This design was run with a modified .lib file in place of the original IHP SG13G2 PDK's. Gate delays, capacitances and power were changed (see the excerpt below), so these are not the results of the original IHP SG13G2. The PDK's .lef, .gds and wire RC files are unchanged.

**config.mk**
```make
export PLATFORM = ihp-sg13g2
export DESIGN_NAME = im_loader
export DESIGN_NICKNAME = d
export VERILOG_FILES = /design/src/rtl/im_loader_pkg.sv /design/src/rtl/im_loader_byte_packer.sv /design/src/rtl/im_loader.sv
export SDC_FILE = /design/constraint.sdc
export NUM_CORES = 1
export LEC_CHECK = 0
export BUFFER_PORTS_ARGS = -buffer_cell sg13g2_buf_4
export CAP_MARGIN = 25
export CORE_ASPECT_RATIO = 1.2
export CORE_MARGIN = 20
export CORE_UTILIZATION = 40
export DETAILED_ROUTE_END_ITERATION = 12
export HOLD_SLACK_MARGIN = 0.08
export LIB_FILES = /design/modified/sg13g2_stdcell_typ_1p20V_25C.lib
export PLACE_DENSITY = 0.6
export REMOVE_ABC_BUFFERS = 1
export SLEW_MARGIN = 5
export SYNTH_ARGS = -nofsm -noshare
export SYNTH_HDL_FRONTEND = slang
export SYNTH_SLANG_ARGS = --single-unit
```
**constraint.sdc**
```tcl
create_clock -name clk_i -period 2.3 [get_ports clk_i]
set_input_delay 0.115 -clock clk_i [delete_from_list [all_inputs] [get_ports clk_i]]
set_output_delay 0.115 -clock clk_i [all_outputs]
set_load 0.1 [all_outputs]
```
**src/rtl/im_loader_pkg.sv**
```systemverilog
// Shared definitions for the boot-image loader: FSM state encoding and the
// default instruction-memory geometry as seen from the CPU's PC space.
package im_loader_pkg;

    typedef enum logic [2:0] {
        IDLE = 3'd0,
        LEN  = 3'd1,
        DATA = 3'd2,
        CSUM = 3'd3,
        DONE = 3'd4,
        ERR  = 3'd5
    } load_state_e;

    localparam logic [31:0] IM_BASE_ADDR = 32'h0000_3000;
    localparam int          IM_SIZE      = 4096;

endpackage

```
**src/rtl/im_loader_byte_packer.sv**
```systemverilog
// Assembles four accepted stream bytes into one little-endian word; the word is
// presented combinationally alongside the fourth byte so the FSM can act on it.
module im_loader_byte_packer (
    input  logic        clk_i,
    input  logic        reset_i,
    input  logic        clear_i,
    input  logic        byte_valid_i,
    input  logic [7:0]  byte_i,
    output logic        word_valid_o,
    output logic [31:0] word_o
);

    logic [1:0]  count_q, count_d;
    logic [23:0] shift_q, shift_d;

    // Earlier bytes shift down so byte 0 ends up in bits [7:0].
    always_comb begin
        count_d = count_q;
        shift_d = shift_q;
        if (clear_i) begin
            count_d = 2'd0;
        end else if (byte_valid_i) begin
            count_d = count_q + 2'd1;
            shift_d = {byte_i, shift_q[23:8]};
        end
    end

    always_ff @(posedge clk_i) begin
        if (reset_i) begin
            count_q <= 2'd0;
            shift_q <= 24'd0;
        end else begin
            count_q <= count_d;
            shift_q <= shift_d;
        end
    end

    assign word_valid_o = byte_valid_i && (count_q == 2'd3);
    assign word_o       = {byte_i, shift_q};

endmodule

```
**src/rtl/im_loader.sv**
```systemverilog
// Boot-image loader: takes LEN / data / CSUM words off a byte stream, writes the
// data words into instruction memory at PC byte addresses and checks the sum.
module im_loader
    import im_loader_pkg::*;
#(
    parameter logic [31:0] BASE_ADDR = IM_BASE_ADDR,
    parameter int          IMSIZE    = IM_SIZE
) (
    input  logic        clk_i,
    input  logic        reset_i,
    input  logic        start_i,
    input  logic        in_valid_i,
    input  logic [7:0]  in_data_i,
    output logic        in_ready_o,
    output logic        im_we_o,
    output logic [31:0] im_addr_o,
    output logic [31:0] im_wdata_o,
    output logic        busy_o,
    output logic        done_o,
    output logic        error_o
);

    // One extra bit so an image of exactly IMSIZE words does not wrap idx.
    localparam int IDXW = $clog2(IMSIZE) + 1;

    load_state_e     state_q, state_d;
    logic [IDXW-1:0] idx_q, idx_d;
    logic [IDXW-1:0] len_q, len_d;
    logic [31:0]     sum_q, sum_d;
    logic [31:0]     addr_q, addr_d;
    logic [31:0]     wdata_q, wdata_d;
    logic            we_q, we_d;
    logic            done_q, error_q;

    logic            xfer;
    logic            word_valid;
    logic [31:0]     word;

    assign in_ready_o = (state_q == LEN) || (state_q == DATA) || (state_q == CSUM);
    assign busy_o     = in_ready_o;
    assign xfer       = in_valid_i && in_ready_o;

    im_loader_byte_packer u_packer (
        .clk_i        (clk_i),
        .reset_i      (reset_i),
        .clear_i      (state_d != state_q),
        .byte_valid_i (xfer),
        .byte_i       (in_data_i),
        .word_valid_o (word_valid),
        .word_o       (word)
    );

    always_comb begin
        state_d = state_q;
        idx_d   = idx_q;
        len_d   = len_q;
        sum_d   = sum_q;
        addr_d  = addr_q;
        wdata_d = wdata_q;
        we_d    = 1'b0;
        case (state_q)
            IDLE, DONE, ERR: begin
                if (start_i) begin
                    state_d = LEN;
                    idx_d   = '0;
                    sum_d   = 32'd0;
                end
            end
            LEN: begin
                if (word_valid) begin
                    len_d = word[IDXW-1:0];
                    if (word > 32'(IMSIZE))
                        state_d = ERR;
                    else if (word == 32'd0)
                        state_d = CSUM;
                    else
                        state_d = DATA;
                end
            end
            DATA: begin
                // Write strobe, address and sum all register on the same edge.
                if (word_valid) begin
                    we_d    = 1'b1;
                    addr_d  = BASE_ADDR + (32'(idx_q) << 2);
                    wdata_d = word;
                    idx_d   = idx_q + IDXW'(1);
                    sum_d   = sum_q + word;
                    if ((idx_q + IDXW'(1)) == len_q)
                        state_d = CSUM;
                end
            end
            CSUM: begin
                if (word_valid)
                    state_d = (word == sum_q) ? DONE : ERR;
            end
            default: state_d = IDLE;
        endcase
    end

    always_ff @(posedge clk_i) begin
        if (reset_i) begin
            state_q <= IDLE;
            idx_q   <= '0;
            len_q   <= '0;
            sum_q   <= 32'd0;
            addr_q  <= BASE_ADDR;
            wdata_q <= 32'd0;
            we_q    <= 1'b0;
            done_q  <= 1'b0;
            error_q <= 1'b0;
        end else begin
            state_q <= state_d;
            idx_q   <= idx_d;
            len_q   <= len_d;
            sum_q   <= sum_d;
            addr_q  <= addr_d;
            wdata_q <= wdata_d;
            we_q    <= we_d;
            done_q  <= (state_d == DONE);
            error_q <= (state_d == ERR);
        end
    end

    assign im_we_o    = we_q;
    assign im_addr_o  = addr_q;
    assign im_wdata_o = wdata_q;
    assign done_o     = done_q;
    assign error_o    = error_q;

endmodule

```
**ihp-sg13g2_excerpts/config.mk**
```make
# Excerpt of ihp-sg13g2/config.mk
# A value set with ?= is a default, which the design's own settings replace.
export DONT_USE_CELLS += \
sg13g2_lgcp_1 \
sg13g2_sighold \
sg13g2_slgcp_1 \
sg13g2_dfrbp_2
export IO_PLACER_V ?= Metal2
export IO_PLACER_H ?= Metal3
export MIN_ROUTING_LAYER    ?= Metal2
export MAX_ROUTING_LAYER    ?= Metal5
```
**ihp-sg13g2_excerpts/tech.lef**
```lef
# Excerpt of ihp-sg13g2/lef/sg13g2_tech.lef
LAYER Metal1
  TYPE ROUTING ;
  DIRECTION HORIZONTAL ;
  PITCH 0.42 ;
  WIDTH 0.16 ;
END Metal1
LAYER Metal2
  TYPE ROUTING ;
  DIRECTION VERTICAL ;
  PITCH 0.48 ;
  WIDTH 0.20 ;
END Metal2
LAYER Metal3
  TYPE ROUTING ;
  DIRECTION HORIZONTAL ;
  PITCH 0.42 ;
  WIDTH 0.20 ;
END Metal3
LAYER Metal4
  TYPE ROUTING ;
  DIRECTION VERTICAL ;
  PITCH 0.48 ;
  WIDTH 0.20 ;
END Metal4
LAYER Metal5
  TYPE ROUTING ;
  DIRECTION HORIZONTAL ;
  PITCH 0.42 ;
  WIDTH 0.20 ;
END Metal5
# Excerpt of ihp-sg13g2/lef/sg13g2_stdcell.lef
SITE CoreSite
  CLASS CORE ;
  SIZE 0.48 BY 3.78 ;
END CoreSite
```
**ihp-sg13g2_excerpts/setRC.tcl**
```tcl
# Excerpt of ihp-sg13g2/setRC.tcl
# Resistance in kohm and capacitance in pF, per um of wire. Final timing uses extracted values instead.
set_layer_rc -layer Metal2 -resistance 2.53519E-03 -capacitance 1.69121E-04
set_layer_rc -layer Metal3 -resistance 1.54329E-03 -capacitance 1.82832E-04
set_layer_rc -layer Metal4 -resistance 6.31424E-04 -capacitance 1.66454E-04
set_layer_rc -layer Metal5 -resistance 6.84051E-04 -capacitance 8.57431E-05
set_wire_rc -signal -resistance 2.07259E-03 -capacitance 1.73072E-04
set_wire_rc -clock -resistance 2.48603E-03 -capacitance 1.44812E-04
```
**ihp-sg13g2_excerpts/modified/cells.lib**
```liberty
/* Modified .lib (not the original IHP SG13G2 values) */
/* An excerpt, not the whole library; the values are the modified ones that the flow read. It holds,
   for a selection of cell families, the type with the most total area after synthesis of the first
   run. Some cells of the worst setup path after layout of the first run are included. Delay tables
   are given for some arcs of that path, cut to the rows and columns near its slews and loads. Of an
   arc's conditions, only those that set its delay on the path are kept. Further tables are
   examples, with their first few index points only. Other cells, attributes and tables are omitted.
   */
/* /design/modified/sg13g2_stdcell_typ_1p20V_25C.lib (modified) */
library (sg13g2_stdcell_typ_1p20V_25C) {
  delay_model : table_lookup;
  capacitive_load_unit (1,pf);
  leakage_power_unit : "1pW";
  time_unit : "1ns";
  voltage_unit : "1V";
  nom_voltage : 1.2;
  power_lut_template (POWER_7x7ds1) {
    variable_1 : input_transition_time;
    variable_2 : total_output_net_capacitance;
  }
  lu_table_template (TIMING_DELAY_7x7ds1) {
    variable_1 : input_net_transition;
    variable_2 : total_output_net_capacitance;
  }
  power_lut_template (passive_POWER_7x1ds1) {
    variable_1 : input_transition_time;
  }
  cell (sg13g2_a21o_1) {
    area : 12.7008;
    pin (X) {
      direction : "output";
      function : "((A1*A2)+B1)";
      max_capacitance : 0.3;
      timing () {
        related_pin : "A2";
        timing_sense : positive_unate;
        timing_type : combinational;
        when : "!B1";
        cell_fall (TIMING_DELAY_7x7ds1) {
          index_1 ("0.0186, 0.0966, 0.174");
          index_2 ("0.001, 0.0234");
          values ( \
            "0.0884866, 0.145229", \
            "0.115988, 0.173309", \
            "0.135127, 0.193659" \
          );
        }
      }
    }
    pin (A1) {
      direction : "input";
      capacitance : 0.00274476;
      rise_capacitance : 0.00273708;
      fall_capacitance : 0.00275244;
    }
    pin (A2) {
      direction : "input";
      capacitance : 0.00283541;
      rise_capacitance : 0.0028799;
      fall_capacitance : 0.00279091;
    }
    pin (B1) {
      direction : "input";
      capacitance : 0.00265795;
      rise_capacitance : 0.00272292;
      fall_capacitance : 0.00259298;
    }
  }
  cell (sg13g2_a21oi_1) {
    area : 9.072;
    cell_leakage_power : 156.833;
    pin (Y) {
      direction : "output";
      function : "!((A1*A2)+B1)";
      max_capacitance : 0.3;
      internal_power () {
        related_pin : "B1";
        rise_power (POWER_7x7ds1) {
          index_1 ("0.0186, 0.0966");
          index_2 ("0.001, 0.0234");
          values ( \
            "0.00273393, 0.0032794", \
            "0.00266146, 0.00297601" \
          );
        }
      }
    }
    pin (A1) {
      direction : "input";
      capacitance : 0.00304406;
      rise_capacitance : 0.00301578;
      fall_capacitance : 0.00307234;
    }
    pin (A2) {
      direction : "input";
      capacitance : 0.00307998;
      rise_capacitance : 0.00312678;
      fall_capacitance : 0.00303319;
    }
    pin (B1) {
      direction : "input";
      capacitance : 0.00290707;
      rise_capacitance : 0.00297829;
      fall_capacitance : 0.00283587;
    }
  }
  cell (sg13g2_and2_1) {
    area : 9.072;
    cell_leakage_power : 221.552;
    pin (X) {
      direction : "output";
      function : "(A*B)";
      max_capacitance : 0.3;
    }
    pin (A) {
      direction : "input";
      capacitance : 0.00264426;
      rise_capacitance : 0.00264614;
      fall_capacitance : 0.00264237;
    }
    pin (B) {
      direction : "input";
      capacitance : 0.00263756;
      rise_capacitance : 0.00269308;
      fall_capacitance : 0.00258205;
    }
  }
  cell (sg13g2_and3_2) {
    area : 12.7008;
    pin (X) {
      direction : "output";
      function : "(A*B*C)";
      max_capacitance : 0.6;
      timing () {
        related_pin : "C";
        timing_sense : positive_unate;
        timing_type : combinational;
        cell_rise (TIMING_DELAY_7x7ds1) {
          index_1 ("0.0186, 0.0966");
          index_2 ("0.001, 0.0468");
          values ( \
            "0.11876, 0.203225", \
            "0.147281, 0.232009" \
          );
        }
      }
    }
    pin (A) {
      direction : "input";
      capacitance : 0.00265664;
      rise_capacitance : 0.00265276;
      fall_capacitance : 0.00266052;
    }
    pin (B) {
      direction : "input";
      capacitance : 0.00262492;
      rise_capacitance : 0.00267366;
      fall_capacitance : 0.00257617;
    }
    pin (C) {
      direction : "input";
      capacitance : 0.00262895;
      rise_capacitance : 0.0026894;
      fall_capacitance : 0.00256851;
    }
  }
  cell (sg13g2_buf_1) {
    area : 7.2576;
    cell_leakage_power : 92.6663;
    pin (X) {
      direction : "output";
      function : "A";
      max_capacitance : 0.3;
    }
    pin (A) {
      direction : "input";
      capacitance : 0.002535;
      rise_capacitance : 0.00256786;
      fall_capacitance : 0.00250214;
    }
  }
  cell (sg13g2_buf_8) {
    area : 23.5872;
    pin (X) {
      direction : "output";
      function : "A";
      max_capacitance : 2.4;
      timing () {
        related_pin : "A";
        timing_sense : positive_unate;
        timing_type : combinational;
        cell_rise (TIMING_DELAY_7x7ds1) {
          index_1 ("0.0186, 0.0966, 0.174, 0.3294, 0.6408");
          index_2 ("0.001, 0.1872");
          values ( \
            "0.049166, 0.113266", \
            "0.0824371, 0.147572", \
            "0.104083, 0.170945", \
            "0.135383, 0.206173", \
            "0.178538, 0.257737" \
          );
        }
      }
    }
    pin (A) {
      direction : "input";
      capacitance : 0.00959367;
      rise_capacitance : 0.00975391;
      fall_capacitance : 0.00943345;
    }
  }
  cell (sg13g2_dfrbpq_1) {
    area : 48.9888;
    cell_leakage_power : 444.149;
    pin (Q) {
      direction : "output";
      function : "IQ";
      max_capacitance : 0.3;
      timing () {
        related_pin : "CLK";
        timing_sense : non_unate;
        timing_type : rising_edge;
        cell_rise (TIMING_DELAY_7x7ds1) {
          index_1 ("0.0186, 0.0966");
          index_2 ("0.0234, 0.039, 0.0648");
          values ( \
            "0.135149, 0.161572, 0.205413", \
            "0.158418, 0.184912, 0.228534" \
          );
        }
      }
    }
    pin (CLK) {
      direction : "input";
      capacitance : 0.00326822;
      rise_capacitance : 0.00350383;
      fall_capacitance : 0.00299334;
      internal_power () {
        rise_power (passive_POWER_7x1ds1) {
          index_1 ("0.0186, 0.0966, 0.174");
          values ( \
            "0.0115991, 0.0111935, 0.0112212" \
          );
        }
      }
    }
    pin (D) {
      direction : "input";
      capacitance : 0.00167515;
      rise_capacitance : 0.00166325;
      fall_capacitance : 0.00168707;
    }
    pin (RESET_B) {
      direction : "input";
      capacitance : 0.00600226;
      rise_capacitance : 0.00601398;
      fall_capacitance : 0.00599249;
    }
    ff (IQ,IQN) {
      clear : "RESET_B'";
      clocked_on : "CLK";
      next_state : "D";
    }
  }
  cell (sg13g2_inv_1) {
    area : 5.4432;
    cell_leakage_power : 56.0728;
    pin (Y) {
      direction : "output";
      function : "!(A)";
      max_capacitance : 0.3;
      timing () {
        related_pin : "A";
        timing_sense : negative_unate;
        timing_type : combinational;
        cell_rise (TIMING_DELAY_7x7ds1) {
          index_1 ("0.0186, 0.0966, 0.174");
          index_2 ("0.001, 0.0234, 0.039");
          values ( \
            "0.0119275, 0.0492402, 0.0743195", \
            "0.0231034, 0.0738798, 0.0999584", \
            "0.0286864, 0.0933974, 0.122517" \
          );
        }
      }
    }
    pin (A) {
      direction : "input";
      capacitance : 0.00358431;
      rise_capacitance : 0.003649;
      fall_capacitance : 0.00351964;
    }
  }
  cell (sg13g2_mux2_1) {
    area : 18.144;
    cell_leakage_power : 266.046;
    pin (X) {
      direction : "output";
      function : "(!S*A0)+(S*A1)";
      max_capacitance : 0.3;
      timing () {
        related_pin : "S";
        timing_sense : negative_unate;
        timing_type : combinational;
        when : "(A0 * !A1)";
        cell_fall (TIMING_DELAY_7x7ds1) {
          index_1 ("0.0186, 0.0966, 0.174");
          index_2 ("0.001, 0.0234");
          values ( \
            "0.101183, 0.149419", \
            "0.125554, 0.173738", \
            "0.141084, 0.189182" \
          );
        }
      }
    }
    pin (A0) {
      direction : "input";
      capacitance : 0.00294738;
      rise_capacitance : 0.00299239;
      fall_capacitance : 0.00290236;
    }
    pin (A1) {
      direction : "input";
      capacitance : 0.00305769;
      rise_capacitance : 0.00310251;
      fall_capacitance : 0.00301286;
    }
    pin (S) {
      direction : "input";
      capacitance : 0.00535333;
      rise_capacitance : 0.00540239;
      fall_capacitance : 0.00530427;
    }
  }
  cell (sg13g2_nand2_1) {
    area : 7.2576;
    cell_leakage_power : 108.057;
    pin (Y) {
      direction : "output";
      function : "!(A*B)";
      max_capacitance : 0.3;
      timing () {
        related_pin : "A";
        timing_sense : negative_unate;
        timing_type : combinational;
        cell_rise (TIMING_DELAY_7x7ds1) {
          index_1 ("0.0186, 0.0966");
          index_2 ("0.001, 0.0234");
          values ( \
            "0.0224908, 0.0859917", \
            "0.0432685, 0.128218" \
          );
        }
      }
      internal_power () {
        related_pin : "B";
        rise_power (POWER_7x7ds1) {
          index_1 ("0.0186, 0.0966, 0.174");
          index_2 ("0.001, 0.0234");
          values ( \
            "0.00243605, 0.0026203", \
            "0.00224554, 0.0024503", \
            "0.00239083, 0.00237329" \
          );
        }
      }
    }
    pin (A) {
      direction : "input";
      capacitance : 0.00279935;
      rise_capacitance : 0.00283981;
      fall_capacitance : 0.00275889;
    }
    pin (B) {
      direction : "input";
      capacitance : 0.00288878;
      rise_capacitance : 0.00300315;
      fall_capacitance : 0.00277439;
    }
  }
  cell (sg13g2_nor2_1) {
    area : 7.2576;
    cell_leakage_power : 140.141;
    pin (Y) {
      direction : "output";
      function : "!(A+B)";
      max_capacitance : 0.3;
      timing () {
        related_pin : "B";
        timing_sense : negative_unate;
        timing_type : combinational;
        cell_rise (TIMING_DELAY_7x7ds1) {
          index_1 ("0.0186, 0.0966");
          index_2 ("0.001, 0.0234");
          values ( \
            "0.0269372, 0.127592", \
            "0.0443219, 0.154423" \
          );
        }
      }
    }
    pin (A) {
      direction : "input";
      capacitance : 0.00276702;
      rise_capacitance : 0.00274108;
      fall_capacitance : 0.00279295;
    }
    pin (B) {
      direction : "input";
      capacitance : 0.00265634;
      rise_capacitance : 0.00272342;
      fall_capacitance : 0.00258926;
    }
  }
  cell (sg13g2_o21ai_1) {
    area : 9.072;
    cell_leakage_power : 158.3;
    pin (Y) {
      direction : "output";
      function : "!((A1+A2)*B1)";
      max_capacitance : 0.3;
      timing () {
        related_pin : "A1";
        timing_sense : negative_unate;
        timing_type : combinational;
        cell_rise (TIMING_DELAY_7x7ds1) {
          index_1 ("0.0186, 0.0966");
          index_2 ("0.001, 0.0234, 0.039");
          values ( \
            "0.0461206, 0.154303, 0.228379", \
            "0.0657903, 0.176662, 0.250934" \
          );
        }
      }
    }
    pin (A1) {
      direction : "input";
      capacitance : 0.00293325;
      rise_capacitance : 0.00301384;
      fall_capacitance : 0.00285266;
    }
    pin (A2) {
      direction : "input";
      capacitance : 0.00290632;
      rise_capacitance : 0.00306896;
      fall_capacitance : 0.00274368;
    }
    pin (B1) {
      direction : "input";
      capacitance : 0.00279238;
      rise_capacitance : 0.00287067;
      fall_capacitance : 0.00271409;
    }
  }
  cell (sg13g2_or2_1) {
    area : 9.072;
    cell_leakage_power : 122.938;
    pin (X) {
      direction : "output";
      function : "(A+B)";
      max_capacitance : 0.3;
    }
    pin (A) {
      direction : "input";
      capacitance : 0.00274031;
      rise_capacitance : 0.00272982;
      fall_capacitance : 0.00275079;
    }
    pin (B) {
      direction : "input";
      capacitance : 0.0025498;
      rise_capacitance : 0.00260735;
      fall_capacitance : 0.00249225;
    }
  }
  cell (sg13g2_or3_1) {
    area : 12.7008;
    pin (X) {
      direction : "output";
      function : "(A+B+C)";
      max_capacitance : 0.3;
      timing () {
        related_pin : "C";
        timing_sense : positive_unate;
        timing_type : combinational;
        cell_fall (TIMING_DELAY_7x7ds1) {
          index_1 ("0.0186, 0.0966");
          index_2 ("0.001, 0.0234");
          values ( \
            "0.0856064, 0.142394", \
            "0.107392, 0.164674" \
          );
        }
      }
    }
    pin (A) {
      direction : "input";
      capacitance : 0.0028796;
      rise_capacitance : 0.00289134;
      fall_capacitance : 0.00286786;
    }
    pin (B) {
      direction : "input";
      capacitance : 0.00280567;
      rise_capacitance : 0.00284646;
      fall_capacitance : 0.00276488;
    }
    pin (C) {
      direction : "input";
      capacitance : 0.00266742;
      rise_capacitance : 0.00277432;
      fall_capacitance : 0.00256053;
    }
  }
  cell (sg13g2_tiehi) {
    area : 7.2576;
    cell_leakage_power : 66.1954;
    pin (L_HI) {
      direction : "output";
      function : "1";
    }
  }
  cell (sg13g2_xnor2_1) {
    area : 14.5152;
    cell_leakage_power : 323.313;
    pin (Y) {
      direction : "output";
      function : "!(A^B)";
      max_capacitance : 0.3;
    }
    pin (A) {
      direction : "input";
      capacitance : 0.00460987;
      rise_capacitance : 0.00463708;
      fall_capacitance : 0.00458265;
    }
    pin (B) {
      direction : "input";
      capacitance : 0.00417241;
      rise_capacitance : 0.00418988;
      fall_capacitance : 0.00415495;
    }
  }
  cell (sg13g2_xor2_1) {
    area : 14.5152;
    pin (X) {
      direction : "output";
      function : "(A^B)";
      max_capacitance : 0.3;
      timing () {
        related_pin : "B";
        timing_sense : non_unate;
        timing_type : combinational;
        cell_fall (TIMING_DELAY_7x7ds1) {
          index_1 ("0.0186, 0.0966");
          index_2 ("0.001, 0.0234");
          values ( \
            "0.0339682, 0.116711", \
            "0.059519, 0.153233" \
          );
        }
      }
    }
    pin (A) {
      direction : "input";
      capacitance : 0.00471112;
      rise_capacitance : 0.00476719;
      fall_capacitance : 0.00465504;
    }
    pin (B) {
      direction : "input";
      capacitance : 0.0042112;
      rise_capacitance : 0.00427775;
      fall_capacitance : 0.00414465;
    }
  }
}
```
The following results are with the modified .lib, not the original.
## Word-level counts from Yosys, hierarchy flattened

Index checks and enable logic that the tools add are counted.

| storage, ports and cells | value |
|---|---|
| bits in registers | 154 |
| bits in latches | 0 |
| memory bits (writable) | 0 |
| bits in read-only memories | 0 |
| input port bits | 12 |
| output and inout port bits | 69 |
| word-level logic and storage cells | 61 |
| memories | 0 |

| cells by class | value |
|---|---|
| $add $sub $neg | 4 |
| multiply operators | 0 |
| div/mod/pow operators | 0 |
| order comparisons | 1 |
| equal/unequal tests | 13 |
| shift-type cells | 0 |
| muxes and demuxes | 16 |
| bitwise logic cells | 2 |
| reductions and logical operators | 14 |

Operators by type and width:

| cell | count |
|---|---|
| $mux 32 | 2 |
| $pmux 32 s2 | 1 |
| $add 32x32->32 | 1 |
| $eq 32x32->1 | 1 |
| $gt 32x13->1 const B | 1 |
| $logic_not 32->1 | 1 |
| $mux 13 | 2 |
| $pmux 13 s2 | 1 |
| $mux 3 | 6 |
| $add 14x15->16 const A | 1 |
| $add 13x1->13 const B | 1 |
| $eq 13x13->1 | 1 |
| $eq 3x3->1 const B | 4 |
| $pmux 3 s4 | 1 |
| $eq 3x2->1 const B | 2 |
| $reduce_and 2->1 | 3 |
| $reduce_or 2->1 | 2 |
| $eq 3x1->1 const B | 1 |
| $logic_not 3->1 | 1 |
| $mux 1 | 3 |
| $ne 3x3->1 | 1 |
| $reduce_and 3->1 | 1 |
| $reduce_or 3->1 | 1 |
| $add 2x1->2 const B | 1 |
| other kinds (7) | 10 |

## Logic depth before layout (Yosys ltp)

Gate-level depths: netlist of the first run.

| depth | value |
|---|---|
| word-level depth | 10 |
| mapped depth | 20 |
| mapped depth without buffers | 12 |

## By module

A second synthesis of the first run with hierarchy kept.

| unflattened totals | value |
|---|---|
| cell total of the unflattened synthesis | 1128 |
| area total of the unflattened synthesis | 16153.9 sq um |

Modules (own cells, without submodules):

| module | times used | cells each | area an instance (sq um) | sequential area each (sq um) |
|---|---|---|---|---|
| im_loader | 1 | 1004 | 13646.4 | 5388.8 |
| im_loader_byte_packer | 1 | 124 | 2507.5 | 1273.7 |

## Worst setup path after synthesis of the first run

No wires, ideal clock.

| path | value |
|---|---|
| path type | register -> register |
| from | reg state_q[2] |
| to | reg u_packer.shift_q[16] |
| setup time | 0.077 ns |
| arrival time | 2.099 ns |
| data required time | 2.223 ns |
| setup slack | 0.124 ns |
| stages on the path, launching flop included | 17 |
| buffers on the path | 6 |
| clock period less this slack | 2.176 ns |
| cell sequence | dfrbpq_1 > buf_1 > a21oi_1 > and2_1 > buf_1 > nand3_1 > or2_1 > buf_1 > nor3_1 > nor2_1 > or3_1 > buf_4 > a221oi_1 > buf_8 > buf_16 > nand2b_1 > a21oi_2 |

| on the way | value |
|---|---|
| cells in the longest elaborated chain, start to end | 10 |
| elaborated cells on any way between the ends | 20 |
| those cells by class | eq/ne (6); mux (6); bitwise (1); reduce/logical (7) |

RTL lines:

| element | line | source |
|---|---|---|
| from (decl) | im_loader.sv:26 | `load_state_e state_q, state_d;` |
| from (signal assigned) | im_loader.sv:112 | `state_q <= state_d;` |
| $eq 3x1->1 or $eq 3x2->1 (tied branches) | im_loader.sv:39 | `assign in_ready_o = (state_q == LEN) \|\| (state_q == DATA) \|\| (state_q == CSUM);` |
| $logic_or 1x1->1 | im_loader.sv:39 |  |
| $logic_or 1x1->1 (*) | im_loader.sv:39 |  |
| via busy_o | im_loader.sv:18 | `output logic busy_o,` |
| $logic_and 1x1->1 (*) | im_loader.sv:41 | `assign xfer = in_valid_i && in_ready_o;` |
| $logic_and 1x1->1 | im_loader_byte_packer.sv:38 | `assign word_valid_o = byte_valid_i && (count_q == 2'd3);` |
| $mux 3 (on tied branches) | im_loader.sv:93, im_loader.sv:70, im_loader.sv:82 |  |
| $pmux 3 s4 | im_loader.sv:61 | `case (state_q)` |
| $ne 3x3->1 | im_loader.sv:46 | `.clear_i (state_d != state_q),` |
| $not 1->1 (no source line) | n/a |  |
| $reduce_and 2->1 (no source line) (*) | n/a |  |
| to (signal assigned) | im_loader_byte_packer.sv:34 | `shift_q <= shift_d;` |
| to (decl) | im_loader_byte_packer.sv:14 | `logic [23:0] shift_q, shift_d;` |

The timed path passes the listed nets; every way through them passes the cells marked *.
A chain may end at the register's enable or synchronous reset.

## Final worst setup path of the first run

| path | value |
|---|---|
| from | reg idx_q[3] |
| to | reg u_packer.shift_q[14] |

| on the way | value |
|---|---|
| cells in the longest elaborated chain, start to end | 8 |

RTL lines:

| element | line | source |
|---|---|---|
| from (decl) | im_loader.sv:27 | `logic [IDXW-1:0] idx_q, idx_d;` |
| from (signal assigned) | im_loader.sv:113 | `idx_q <= idx_d;` |
| $add 13x1->13 | im_loader.sv:88 | `if ((idx_q + IDXW'(1)) == len_q)` |
| $eq 13x13->1 | im_loader.sv:88 |  |
| $mux 3 | im_loader.sv:88 |  |
| $mux 3 | im_loader.sv:82 | `if (word_valid) begin` |
| $pmux 3 s4 | im_loader.sv:61 |  |
| $ne 3x3->1 | im_loader.sv:46 |  |
| $not 1->1 (no source line) | n/a |  |
| $reduce_and 2->1 (no source line) | n/a |  |

No other way between the ends.

## Cells and area after synthesis of the first run, for the excerpt's cell types

Instances and area:

| cell | count | area (sq um) |
|---|---|---|
| dfrbpq_1 | 136 | 6662.5 |
| nand2_1 | 154 | 1117.7 |
| a21oi_1 | 111 | 1007.0 |
| nor2_1 | 110 | 798.3 |
| buf_1 | 101 | 733.0 |
| xnor2_1 | 42 | 609.6 |
| o21ai_1 | 62 | 562.5 |
| xor2_1 | 25 | 362.9 |
| a21o_1 | 23 | 292.1 |
| and2_1 | 19 | 172.4 |
| inv_1 | 31 | 168.7 |
| buf_8 | 5 | 117.9 |
| or2_1 | 11 | 99.8 |
| or3_1 | 6 | 76.2 |
| mux2_1 | 4 | 72.6 |
| and3_2 | 2 | 25.4 |
| tiehi | 1 | 7.3 |
| types not in the excerpt (20) | 278 | 3057.6 |
| total | 1121 | 15943.5 |

## Cell delays on the worst setup path of the routed design of the first run

With extracted wires. A load is pins plus wire; the timer also models wire resistance, so a delay can differ from the table's value at that load.

| launch | value |
|---|---|
| path type | register -> register |
| clock arrival at the launching flip-flop | 0.3313 ns |

Arcs:

| cell | pins | edges | input wire delay (ns) | input slew (ns) | load capacitance (pF) | arc delay (ns) |
|---|---|---|---|---|---|---|
| dfrbpq_1 | CLK -> Q | rise -> rise | 0.0000 | 0.0235 | 0.0253 | 0.1396 |
| and4_2 | B -> X | rise -> rise | 0.0003 | 0.0662 | 0.0202 | 0.2054 |
| and4_2 | D -> X | rise -> rise | 0.0003 | 0.0699 | 0.0234 | 0.2235 |
| and3_2 | C -> X | rise -> rise | 0.0003 | 0.0764 | 0.0338 | 0.2002 |
| and3_2 | C -> X | rise -> rise | 0.0005 | 0.0884 | 0.0220 | 0.1830 |
| xor2_1 | B -> X | rise -> fall | 0.0002 | 0.0655 | 0.0038 | 0.0605 |
| a21o_1 | A2 -> X | fall -> fall | 0.0000 | 0.0438 | 0.0034 | 0.1036 |
| a22oi_1 | A2 -> Y | fall -> rise | 0.0000 | 0.0250 | 0.0069 | 0.0865 |
| nor4_2 | A -> Y | rise -> fall | 0.0001 | 0.0857 | 0.0071 | 0.0500 |
| or3_1 | C -> X | fall -> fall | 0.0001 | 0.0330 | 0.0200 | 0.1375 |
| a221oi_1 | A1 -> Y | fall -> rise | 0.0002 | 0.0665 | 0.0115 | 0.1924 |
| buf_8 | A -> X | rise -> rise | 0.0001 | 0.1800 | 0.0600 | 0.1259 |
| buf_8 | A -> X | rise -> rise | 0.0011 | 0.0419 | 0.0382 | 0.0716 |
| buf_2 | A -> X | rise -> rise | 0.0012 | 0.0284 | 0.0388 | 0.1040 |
| mux2_1 | S -> X | rise -> fall | 0.0003 | 0.0772 | 0.0043 | 0.1266 |
| nor2_1 | B -> Y | fall -> rise | 0.0000 | 0.0281 | 0.0047 | 0.0460 |

| end of the path | value |
|---|---|
| arrival time | 2.3922 ns |
| data required time | 2.5561 ns |
| setup slack | 0.1639 ns |

The following results are with the modified .lib, not the original.
==> flow_summary.yaml, run 1 <==
run_status:
  status: "finished with violations"
  failed_checks: "max-fanout violations"
drt:
  routed-wl-metal3_mm: 13.5
  drt-pass1-iter-count: 4
  ant_nets: 0
  route.vias.total: 7776
  drtIter0Drc: 378
  viasPerCell: 5.72
  drc: 0
  drt-total-wl_mm: 32.5
  post_drt_wl_per_cell_um: 23.9
  wl_metal4_um: 884
  drt-metal2-wl_mm: 18.1
placed_design:
  hpwl_mm: 25.0
  place_ws_ps: 121
  dp.cells: 1291
  gp_congestion: 0.500
  portBuffers: 62
worst_setup_path:
  crit_chain: "and4_2 > and4_2 > and3_2 > and3_2 > xor2_1 > a21o_1 > a22oi_1 > nor4_2 > or3_1 > a221oi_1 > buf_8 > buf_8 > buf_2 > mux2_1 > nor2_1"
  crit_slowest_cell: "and4_2"
  worst-path-max-fanout: 8
  slowest_delay_ps: 220
  cp_top_family: "simple AND/OR/NAND/NOR gates"
  end_kind: "flop"
  critical_path.startpoint_type: "flop"
  required_ps: 2560
  worstReg2RegEnd: "u_packer.shift_q[14]"
  r2r_cells: 15
  r2r_slack_ps: 160
  path_buf_inv: 3
  critPathArrivalTime_ps: 2390
  r2r-start: "idx_q[3]"
  critPathKind: "flop to flop"
floorplan:
  num_io_pins: 81
  tap_cells: 0
  start_util: 0.407
  die_w_um: 222
  rows: 57
  coreArea_um2: 39200
  die_h_um: 259
  die_area_um2: 57500
sta:
  rsz0062_at_grt: "false"
  period_needed_ps: 2140
  slew_headroom: 0.877
  drv_slew: 0
  setup_ws_ps: 164
  setup_viol: 0
  fmax_ghz: 0.468
  finClkSkew_ps: 6.38
  fanout_violations: 1
  fin_hold_ws_ps: 197
  period_share: 0.929
  worst_slew_pin_slew_ps: 307
  final_hold_viol_count: 0
global_routing:
  grt_max_degree: 17
  grt_pass1_wl_mm: 51.2
  grt_pass1_vias: 7676
  antenna_found_initial: 0
  groute.usage.overall: 0.0766
  grt_overflow: 0
synthesis:
  synth-seq-cells: 136
  synthTopCellsByArea: "dfrbpq_1 (42%), nand2_1 (7.0%), a21oi_1 (6.3%)"
  synth_top_area_frac: 0.418
  synth-warning-count: 1
  syn_inst: 1121
  yosysSeqAreaShare: 0.418
  synth_most_common_cell: "nand2_1"
  netlist_area_um2: 15900
  yosys.area.top_type: "dfrbpq_1"
  synth_area_per_cell_um2: 14.2
  synth_cell_types: 37
  ys_top_cells_by_count: "nand2_1 (154), dfrbpq_1 (136), a21oi_1 (111)"
  synthFlopType: "dfrbpq_1"
pwr:
  cellPowerDensity_nw_per_um2: 367
  switchingPower_w: 0.00117
  p_leak_nw: 1510
  pwr-share-comb: 0.041
  irDropWorstVdd_mv: 7.32
  p_clk_frac: 0.478
  power.share.sequential: 0.481
  switching_share: 0.167
  internal_power_w: 0.00585
clock_tree:
  postCtsSetupBuffers: 0
  cts.clk_slew.worst_paths_ps: 20
  h-tree-depth: 5
  numCtsBuffers: 49
  cts_tree: "built"
  cts_root_buf: "buf_8"
  clk_path_buf_depth: 3
  clock-sinks: 136
  clk_latency_ps: 340
final_layout:
  n_antenna_cell: 0
  syn_to_final_growth_pct: 20.0
  drive_gt1_frac: 0.112
  fin_cells: 1359
  nets: 1365
worst_hold_path:
  hold_path_end: "sum_q[30]"
  hold_path_depth: 1
  hp-start: "sum_q[30]"
  hold_class: "flop to flop"
job:
  cap_violations: 0
## power by group through the flow
stage	sequential (W)	clock, W	combinational, W
floorplan	0.00340	0	0.000182
global placement	0.00340	0	0.000268
detailed placement	0.00340	0	0.000270
CTS	0.00338	0.00340	0.000284
global route	0.00338	0.00352	0.000313
finish	0.00338	0.00336	0.000288
## cell families after synthesis
group,Yosys count,share of synthesized area
AO/OA/AOI/OAI,254,0.161
XOR/XNOR,67,0.0610
buffers and inverters,166,0.0890
flip-flops,136,0.418
multiplexers,4,0.00455
other,2,0.000910
AND/OR/NAND/NOR,492,0.266
## cells in the final DEF (no fill, tap or decap), types with 2 or more instances in the layout
cell	instances
nand3b_1	8
nand3_1	26
nor3_1	36
buf_16	16
nand4_1	16
or3_1	6
tielo	18
buf_4	62
dfrbpq_1	136
nor2b_1	10
inv_1	39
dlygate4sd3_1	11
buf_1	85
mux2_1	4
buf_8	35
nand2b_1	35
xor2_1	25
and4_1	3
o21ai_1	62
and3_1	2
and3_2	2
xnor2_1	42
nor2_1	110
nor4_1	26
and4_2	2
buf_2	4
a21oi_1	111
a22oi_1	38
nand2_2	18
and2_1	19
nand2_1	154
or2_1	11
tiehi	136
a21oi_2	11
or4_1	6
a21o_1	23
a221oi_1	9
## sequential cells by signal, indices dropped and copies added (netlist names)
| name | flops |
|---|---|
| im_wdata_o | 32 |
| idx_q | 13 |
| done_o | 1 |
| im_we_o | 1 |
| im_addr_o | 14 |
| u_packer.shift_q | 24 |
| error_o | 1 |
| len_q | 13 |
| sum_q | 32 |
| state_q | 3 |
| u_packer.count_q | 2 |
## routing by layer
layer,track usage,up-vias,share of wire
Metal5,0,-,0.00052
Metal4,0.00138,6,0.027
Metal3,0.115,147,0.42
Metal2,0.199,3433,0.56
Metal1,-,4190,-
## layout make-up
type	count	area, µm²
Fill cell	2389	20100
Tie cell	154	1120
Sequential cell	136	6660
Multi-Input combinational cell	817	7850
Inverter	31	169
Clock buffer	49	1500
Timing Repair Buffer	164	1780
Clock inverter	8	43.5
## per-stage QoR
step                      power (W)  utilization  setup TNS [ps]  cell area, µm²
final                       0.00702        0.488               0           19100
after global routing        0.00721        0.488               0           19100
after CTS                   0.00706        0.488               0           19100
after detailed placement    0.00367        0.444               0           17400
after global placement      0.00367        0.444               0           17400
after floorplan             0.00358            -          -69690           15800
## what timing repair did
item,in CTS,in global routing
setup endpoints to repair,0,7
hold buffers,11,0
endpoints found under the hold margin,29,0
gates resized for setup,0,2
## how the worst max path moves through the flow
stage	end	start	slack (ps)	cells after the start
after CTS	u_packer.shift_q[14]	idx_q[3]	100	15
after floorplan	u_packer.shift_q[11]	state_q[1]	-1580	11
after detailed placement	u_packer.shift_q[14]	idx_q[2]	120	15
after global routing	u_packer.shift_q[14]	idx_q[2]	7	15
final	u_packer.shift_q[14]	idx_q[3]	160	15
after global placement	u_packer.shift_q[14]	idx_q[3]	190	15
No activity file was read; power rests on OpenSTA's default activity.
==> run 2, diff against run 1 <==
--- a/config.mk
+++ b/config.mk
@@ -18,4 +18,5 @@
 export SLEW_MARGIN = 5
 export SYNTH_ARGS = -nofsm -noshare
 export SYNTH_HDL_FRONTEND = slang
+export SYNTH_HIERARCHICAL = 1
 export SYNTH_SLANG_ARGS = --single-unit
The following results are with the modified .lib, not the original.
==> run 2 against run 1 <==
Compared with the run above:
- the flow still finishes with violations (max-fanout violations)
- sequential power barely moved
- first-iteration DRC count rose by 5.0%
- utilization rose by 0.53 points
- die area rose by 1.1%
- synthesized cell count rose by 0.62%
- clock power barely moved
- critical path depth rose by 1
- cell area rose by 1.6%
- clock-buffer cell count did not move
- clock skew rose by 20 ps
- worst hold slack got worse by 1.6 ps
- final cell count rose by 2.2%
==> flow_summary.yaml, run 2 <==
run_status:
  status: "finished with violations"
  failed_checks: "max-fanout violations"
final_layout:
  fin_cells: 1389
  syn_to_final_growth_pct: 20.3
  layout_commonest_cell: "nand2_1"
  multi_input_area_um2: 8030
  drive_gt1_frac: 0.137
  fin_util: 0.493
  most-common-layout-cells: "nand2_1 (172), dfrbpq_1 (136), tiehi (136)"
  n_antenna_cell: 0
  seq_area_um2: 6660
  nets: 1395
  fillers: 2377
worst_hold_path:
  hold_class: "flop to flop"
clock_tree:
  numCtsBuffers: 49
  cts.clk_slew.worst_paths_ps: 20
  cts_root_buf: "buf_8"
  h-tree-depth: 5
  clk_path_buf_depth: 3
  cts_tree: "built"
  clk_latency_ps: 350
  clock-sinks: 136
sta:
  worst_slew_pin_slew_ps: 344
  drv_slew: 0
  setup_ws_ps: 138
  slew_headroom: 0.863
  finClkSkew_ps: 26.8
  fanout_violations: 1
  period_needed_ps: 2160
  final_hold_viol_count: 0
  period_share: 0.940
  setup_viol: 0
  fmax_ghz: 0.463
  fin_hold_ws_ps: 195
drt:
  ant_nets: 0
  drc: 0
  drt-pass1-iter-count: 4
  routed-wl-metal3_mm: 14.0
  post_drt_wl_per_cell_um: 24.5
  drt-metal2-wl_mm: 19.1
  wl_metal4_um: 942
  viasPerCell: 5.76
  drtIter0Drc: 397
  route.vias.total: 7998
  drt-total-wl_mm: 34.1
synthesis:
  synth_top_area_frac: 0.412
  yosys.area.top_type: "dfrbpq_1"
  synth_area_per_cell_um2: 14.3
  ys_top_cells_by_count: "nand2_1 (172), dfrbpq_1 (136), buf_1 (109)"
  synth-seq-cells: 136
  synthTopCellsByArea: "dfrbpq_1 (41%), nand2_1 (7.7%), a21oi_1 (5.7%)"
  synth-warning-count: 4
  synthFlopType: "dfrbpq_1"
  syn_inst: 1128
  yosysSeqAreaShare: 0.412
  synth_most_common_cell: "nand2_1"
  synth_cell_types: 40
  netlist_area_um2: 16200
floorplan:
  die_area_um2: 58100
  die_w_um: 223
  die_h_um: 260
  num_io_pins: 81
  tap_cells: 0
  rows: 57
  coreArea_um2: 39400
  start_util: 0.410
placed_design:
  place_ws_ps: 82.7
  dp.cells: 1300
  hpwl_mm: 26.6
  portBuffers: 62
  gp_congestion: 0.513
worst_setup_path:
  r2r_slack_ps: 140
  worst-path-max-fanout: 8
  critPathKind: "flop to flop"
  critical_path.startpoint_type: "flop"
  crit_slowest_cell: "and4_2"
  cp_top_family: "simple AND/OR/NAND/NOR gates"
  slowest_delay_ps: 220
  path_buf_inv: 2
  crit_chain: "and4_2 > and2_1 > nand3_1 > nor2_2 > and2_2 > and2_2 > nand3_1 > xnor2_1 > nand4_1 > o21ai_1 > a21o_2 > nand2b_2 > buf_8 > buf_2 > nand2_1 > a21oi_1"
  required_ps: 2570
  critPathArrivalTime_ps: 2430
  end_kind: "flop"
global_routing:
  antenna_found_initial: 0
  grt_pass1_vias: 7930
  grt_overflow: 0
  groute.usage.overall: 0.0770
  grt_max_degree: 17
  grt_pass1_wl_mm: 52.8
job:
  cap_violations: 0
pwr:
  irDropWorstVdd_mv: 8.82
  p_leak_nw: 1510
  p_total_w: 0.00702
  cellPowerDensity_nw_per_um2: 361
-- run 2: changes by cell type in the layout (fill, tap and decap cells not counted), sizes merged, moves of 9 or more --
cell and delta:
nand2b -17, xnor2 -14, nand2 +40, nor2 -10, nor3 -9, nor4 -10
buf +23, or2 +13
-- run 2: where the power goes --
group	internal, W	switching, W
combinational	0.0000897	0.000200
clock	0.00239	0.000958
sequential	0.00337	0.00000794
-- run 2: repair_timing --
action | CTS | global route
gates resized for setup | 0 | 3
hold buffers | 11 | 0
setup buffers | 0 | 21
hold endpoints to repair | 31 | 0
endpoints found under the setup margin | 0 | 22
-- run 2: cells by family after synthesis --
logic type | share of synthesized area
AND/OR/NAND/NOR | 0.275
AO/OA/AOI/OAI | 0.169
buffers and inverters | 0.0895
flip-flops | 0.412
XOR/XNOR | 0.0521
other | 0.00135
-- run 2: tightest hold or removal path: stages (launching register included) --
cell and delay [ps]:
dfrbpq_1 110, inv_1 20, o21ai_1 40
-- run 2: layout make-up --
type                            instances  share of cell area
Multi-Input combinational cell        830               0.413
Sequential cell                       136               0.343
Timing Repair Buffer                  187               0.100
Clock buffer                           49              0.0774
Tie cell                              154              0.0575
Inverter                               25             0.00700
Clock inverter                          8             0.00224
-- run 2: routing by layer --
| metal | GRT usage | up-vias | part of all wire |
|---|---|---|---|
| Metal5 | 0 | - | 0 |
| Metal4 | 0.00277 | 0 | 0.028 |
| Metal3 | 0.115 | 134 | 0.41 |
| Metal2 | 0.200 | 3589 | 0.56 |
| Metal1 | - | 4275 | - |
-- run 2: worst paths after layout --
| kind | from | depth (start not counted) | to |
|---|---|---|---|
| setup reg to reg | idx_q[2] | 16 | u_packer/shift_q[23] |
| hold / removal | sum_q[31] | 2 | sum_q[31] |
| setup / recovery | idx_q[2] | 16 | u_packer/shift_q[23] |
| hold reg to reg | sum_q[31] | 2 | sum_q[31] |
-- run 2: stage by stage --
stage | instance area (µm²) | TNS [ps]
floorplan | 15900 | -302930
CTS | 19300 | 0
global route | 19400 | -8.10
detailed placement | 17500 | 0
global placement | 17500 | 0
finish | 19400 | 0
==> run 3, diff against run 2 <==
--- a/config.mk
+++ b/config.mk
@@ -7,7 +7,6 @@
 export LEC_CHECK = 0
 export BUFFER_PORTS_ARGS = -buffer_cell sg13g2_buf_4
 export CAP_MARGIN = 25
-export CORE_ASPECT_RATIO = 1.2
 export CORE_MARGIN = 20
 export CORE_UTILIZATION = 40
 export DETAILED_ROUTE_END_ITERATION = 12
The following results are with the modified .lib, not the original.
==> run 3 against run 2 <==
Compared with the run above:
- the run still ends with max-fanout violations unresolved
- die area is 0.11% lower
- worst hold slack worse by 0.97 ps
- final cell count down 0.79%
- non-clock buffer count shrank 11
- worst setup slack gained 48 ps
==> flow_summary.yaml, run 3 (synthesis results as in run 2) <==
run_status:
  status: "finished with violations"
  failed_checks: "max-fanout violations"
worst_setup_path:
  r2r_cells: 14
  r2r_slack_ps: 190
  required_ps: 2570
  r2r-start: "state_q[1]"
  end_kind: "flop"
  critPathArrivalTime_ps: 2390
  critical_path.startpoint_type: "flop"
  critPathKind: "flop to flop"
  worst-path-max-fanout: 8
  worstReg2RegEnd: "sum_q[9]"
floorplan:
  coreArea_um2: 39400
  tap_cells: 0
  die_h_um: 241
  start_util: 0.410
  die_area_um2: 58100
  num_io_pins: 81
  die_w_um: 241
  rows: 52
final_layout:
  drive_gt1_frac: 0.135
  layout_commonest_cell: "nand2_1"
  most-common-layout-cells: "nand2_1 (172), dfrbpq_1 (136), tiehi (136)"
  n_antenna_cell: 0
  nets: 1384
  syn_to_final_growth_pct: 19.7
worst_hold_path:
  hold_path_depth: 2
  hold_path_end: "sum_q[31]"
  hold_class: "flop to flop"
  hp-start: "sum_q[31]"
sta:
  period_share: 0.919
  fmax_ghz: 0.473
  worst_slew_pin_slew_ps: 316
  slew_headroom: 0.874
  drv_slew: 0
  setup_ws_ps: 186
  setup_viol: 0
  rsz0062_at_grt: "true"
  fanout_violations: 1
  period_needed_ps: 2110
  fin_hold_ws_ps: 194
  finClkSkew_ps: 24.8
  final_hold_viol_count: 0
pwr:
  pwr-share-comb: 0.041
  power.share.sequential: 0.479
  cellPowerDensity_nw_per_um2: 365
  switching_share: 0.171
  p_clk_frac: 0.481
  irDropWorstVdd_mv: 17.4
  p_leak_nw: 1510
  switchingPower_w: 0.00121
  internal_power_w: 0.00585
  p_total_w: 0.00706
placed_design:
  gp_congestion: 0.508
  hpwl_mm: 26.0
  place_ws_ps: 92.1
  portBuffers: 62
clock_tree:
  clock-sinks: 136
  numCtsBuffers: 49
  cts_root_buf: "buf_8"
  clk_path_buf_depth: 3
  h-tree-depth: 5
  cts.clk_slew.worst_paths_ps: 30
  clk_latency_ps: 350
  cts_tree: "built"
job:
  cap_violations: 0
drt:
  drt-pass1-iter-count: 4
  post_drt_wl_per_cell_um: 24.6
  ant_nets: 0
  route.vias.total: 7967
  viasPerCell: 5.78
  drc: 0
  drt-total-wl_mm: 33.9
  drtIter0Drc: 311
global_routing:
  grt_pass1_wl_mm: 53.3
  grt_pass1_vias: 7972
  grt_overflow: 0
  antenna_found_initial: 0
  groute.usage.overall: 0.0782
  grt_max_degree: 17
run 3: cell types whose count changed in the layout (fill, tap and decap cells not counted):
cell    before  now
buf_8       34   33
buf_2        5    3
buf_1      106   98
a21o_2       1    0
a21o_1      21   22
run 3: layer usage:
layer	routed length [µm]	GRT usage	vias to the layer above
Metal5	0	0	-
Metal3	15300	0.128	139
Metal4	1020	0.000826	0
Metal1	-	-	4241
Metal2	17600	0.190	3587
run 3: area by class of cell:
class / count / area, µm²
repair buffers: 176 / 1850
inverters: 25 / 136
fillers: 2381 / 20100
clock buffers: 49 / 1500
tie cells: 154 / 1120
clock inverters: 8 / 43.5
flip-flops and latches: 136 / 6660
multi-input cells: 830 / 8030
run 3: worst max-delay path by stage:
stage	endpoint	start	slack (ps)	cells past startpoint
6_report	sum_q[9]	state_q[1]	190	14
3_3_place_gp	sum_q[9]	state_q[1]	90	13
2_1_floorplan	sum_q[24]	state_q[1]	-3100	10
3_5_place_dp	sum_q[0]	state_q[1]	90	15
4_1_cts	u_packer/shift_q[2]	state_q[1]	50	13
5_1_grt	u_packer/shift_q[23]	idx_q[2]	2	15
run 3: critical path, cell delays in order (launching register included):
cell      delay, ps
dfrbpq_1        150
inv_1            60
a21oi_1         170
and2_1          200
and3_1          200
nand4_1         120
buf_2           100
buf_1           130
buf_1           140
buf_1           150
buf_1           150
buf_1           140
buf_1           150
or3_1           130
a21oi_1          60
run 3: timing repair:
item,CTS,global route
gates resized for setup,0,4
setup buffers,0,11
endpoints found under the setup margin,0,44
hold endpoints to repair,24,0
hold buffers,11,0
run 3: through the flow:
stage,TNS [ps],instance area [µm²],utilization,instances
2_1_floorplan,-302930,15900,-,1145
3_5_place_dp,0,17500,0.444,1299
5_1_grt,0,19300,0.490,1378
6_report,0,19300,0.490,1378
4_1_cts,0,19200,0.488,1367
3_3_place_gp,0,17500,0.444,1299
run 3: power groups by stage:
stage               combinational [W]  sequential [W]  clock [W]
floorplan                    0.000175         0.00340          0
global placement             0.000268         0.00340          0
detailed placement           0.000268         0.00340          0
CTS                          0.000283         0.00338    0.00344
global route                 0.000314         0.00338    0.00356
finish                       0.000288         0.00338    0.00339
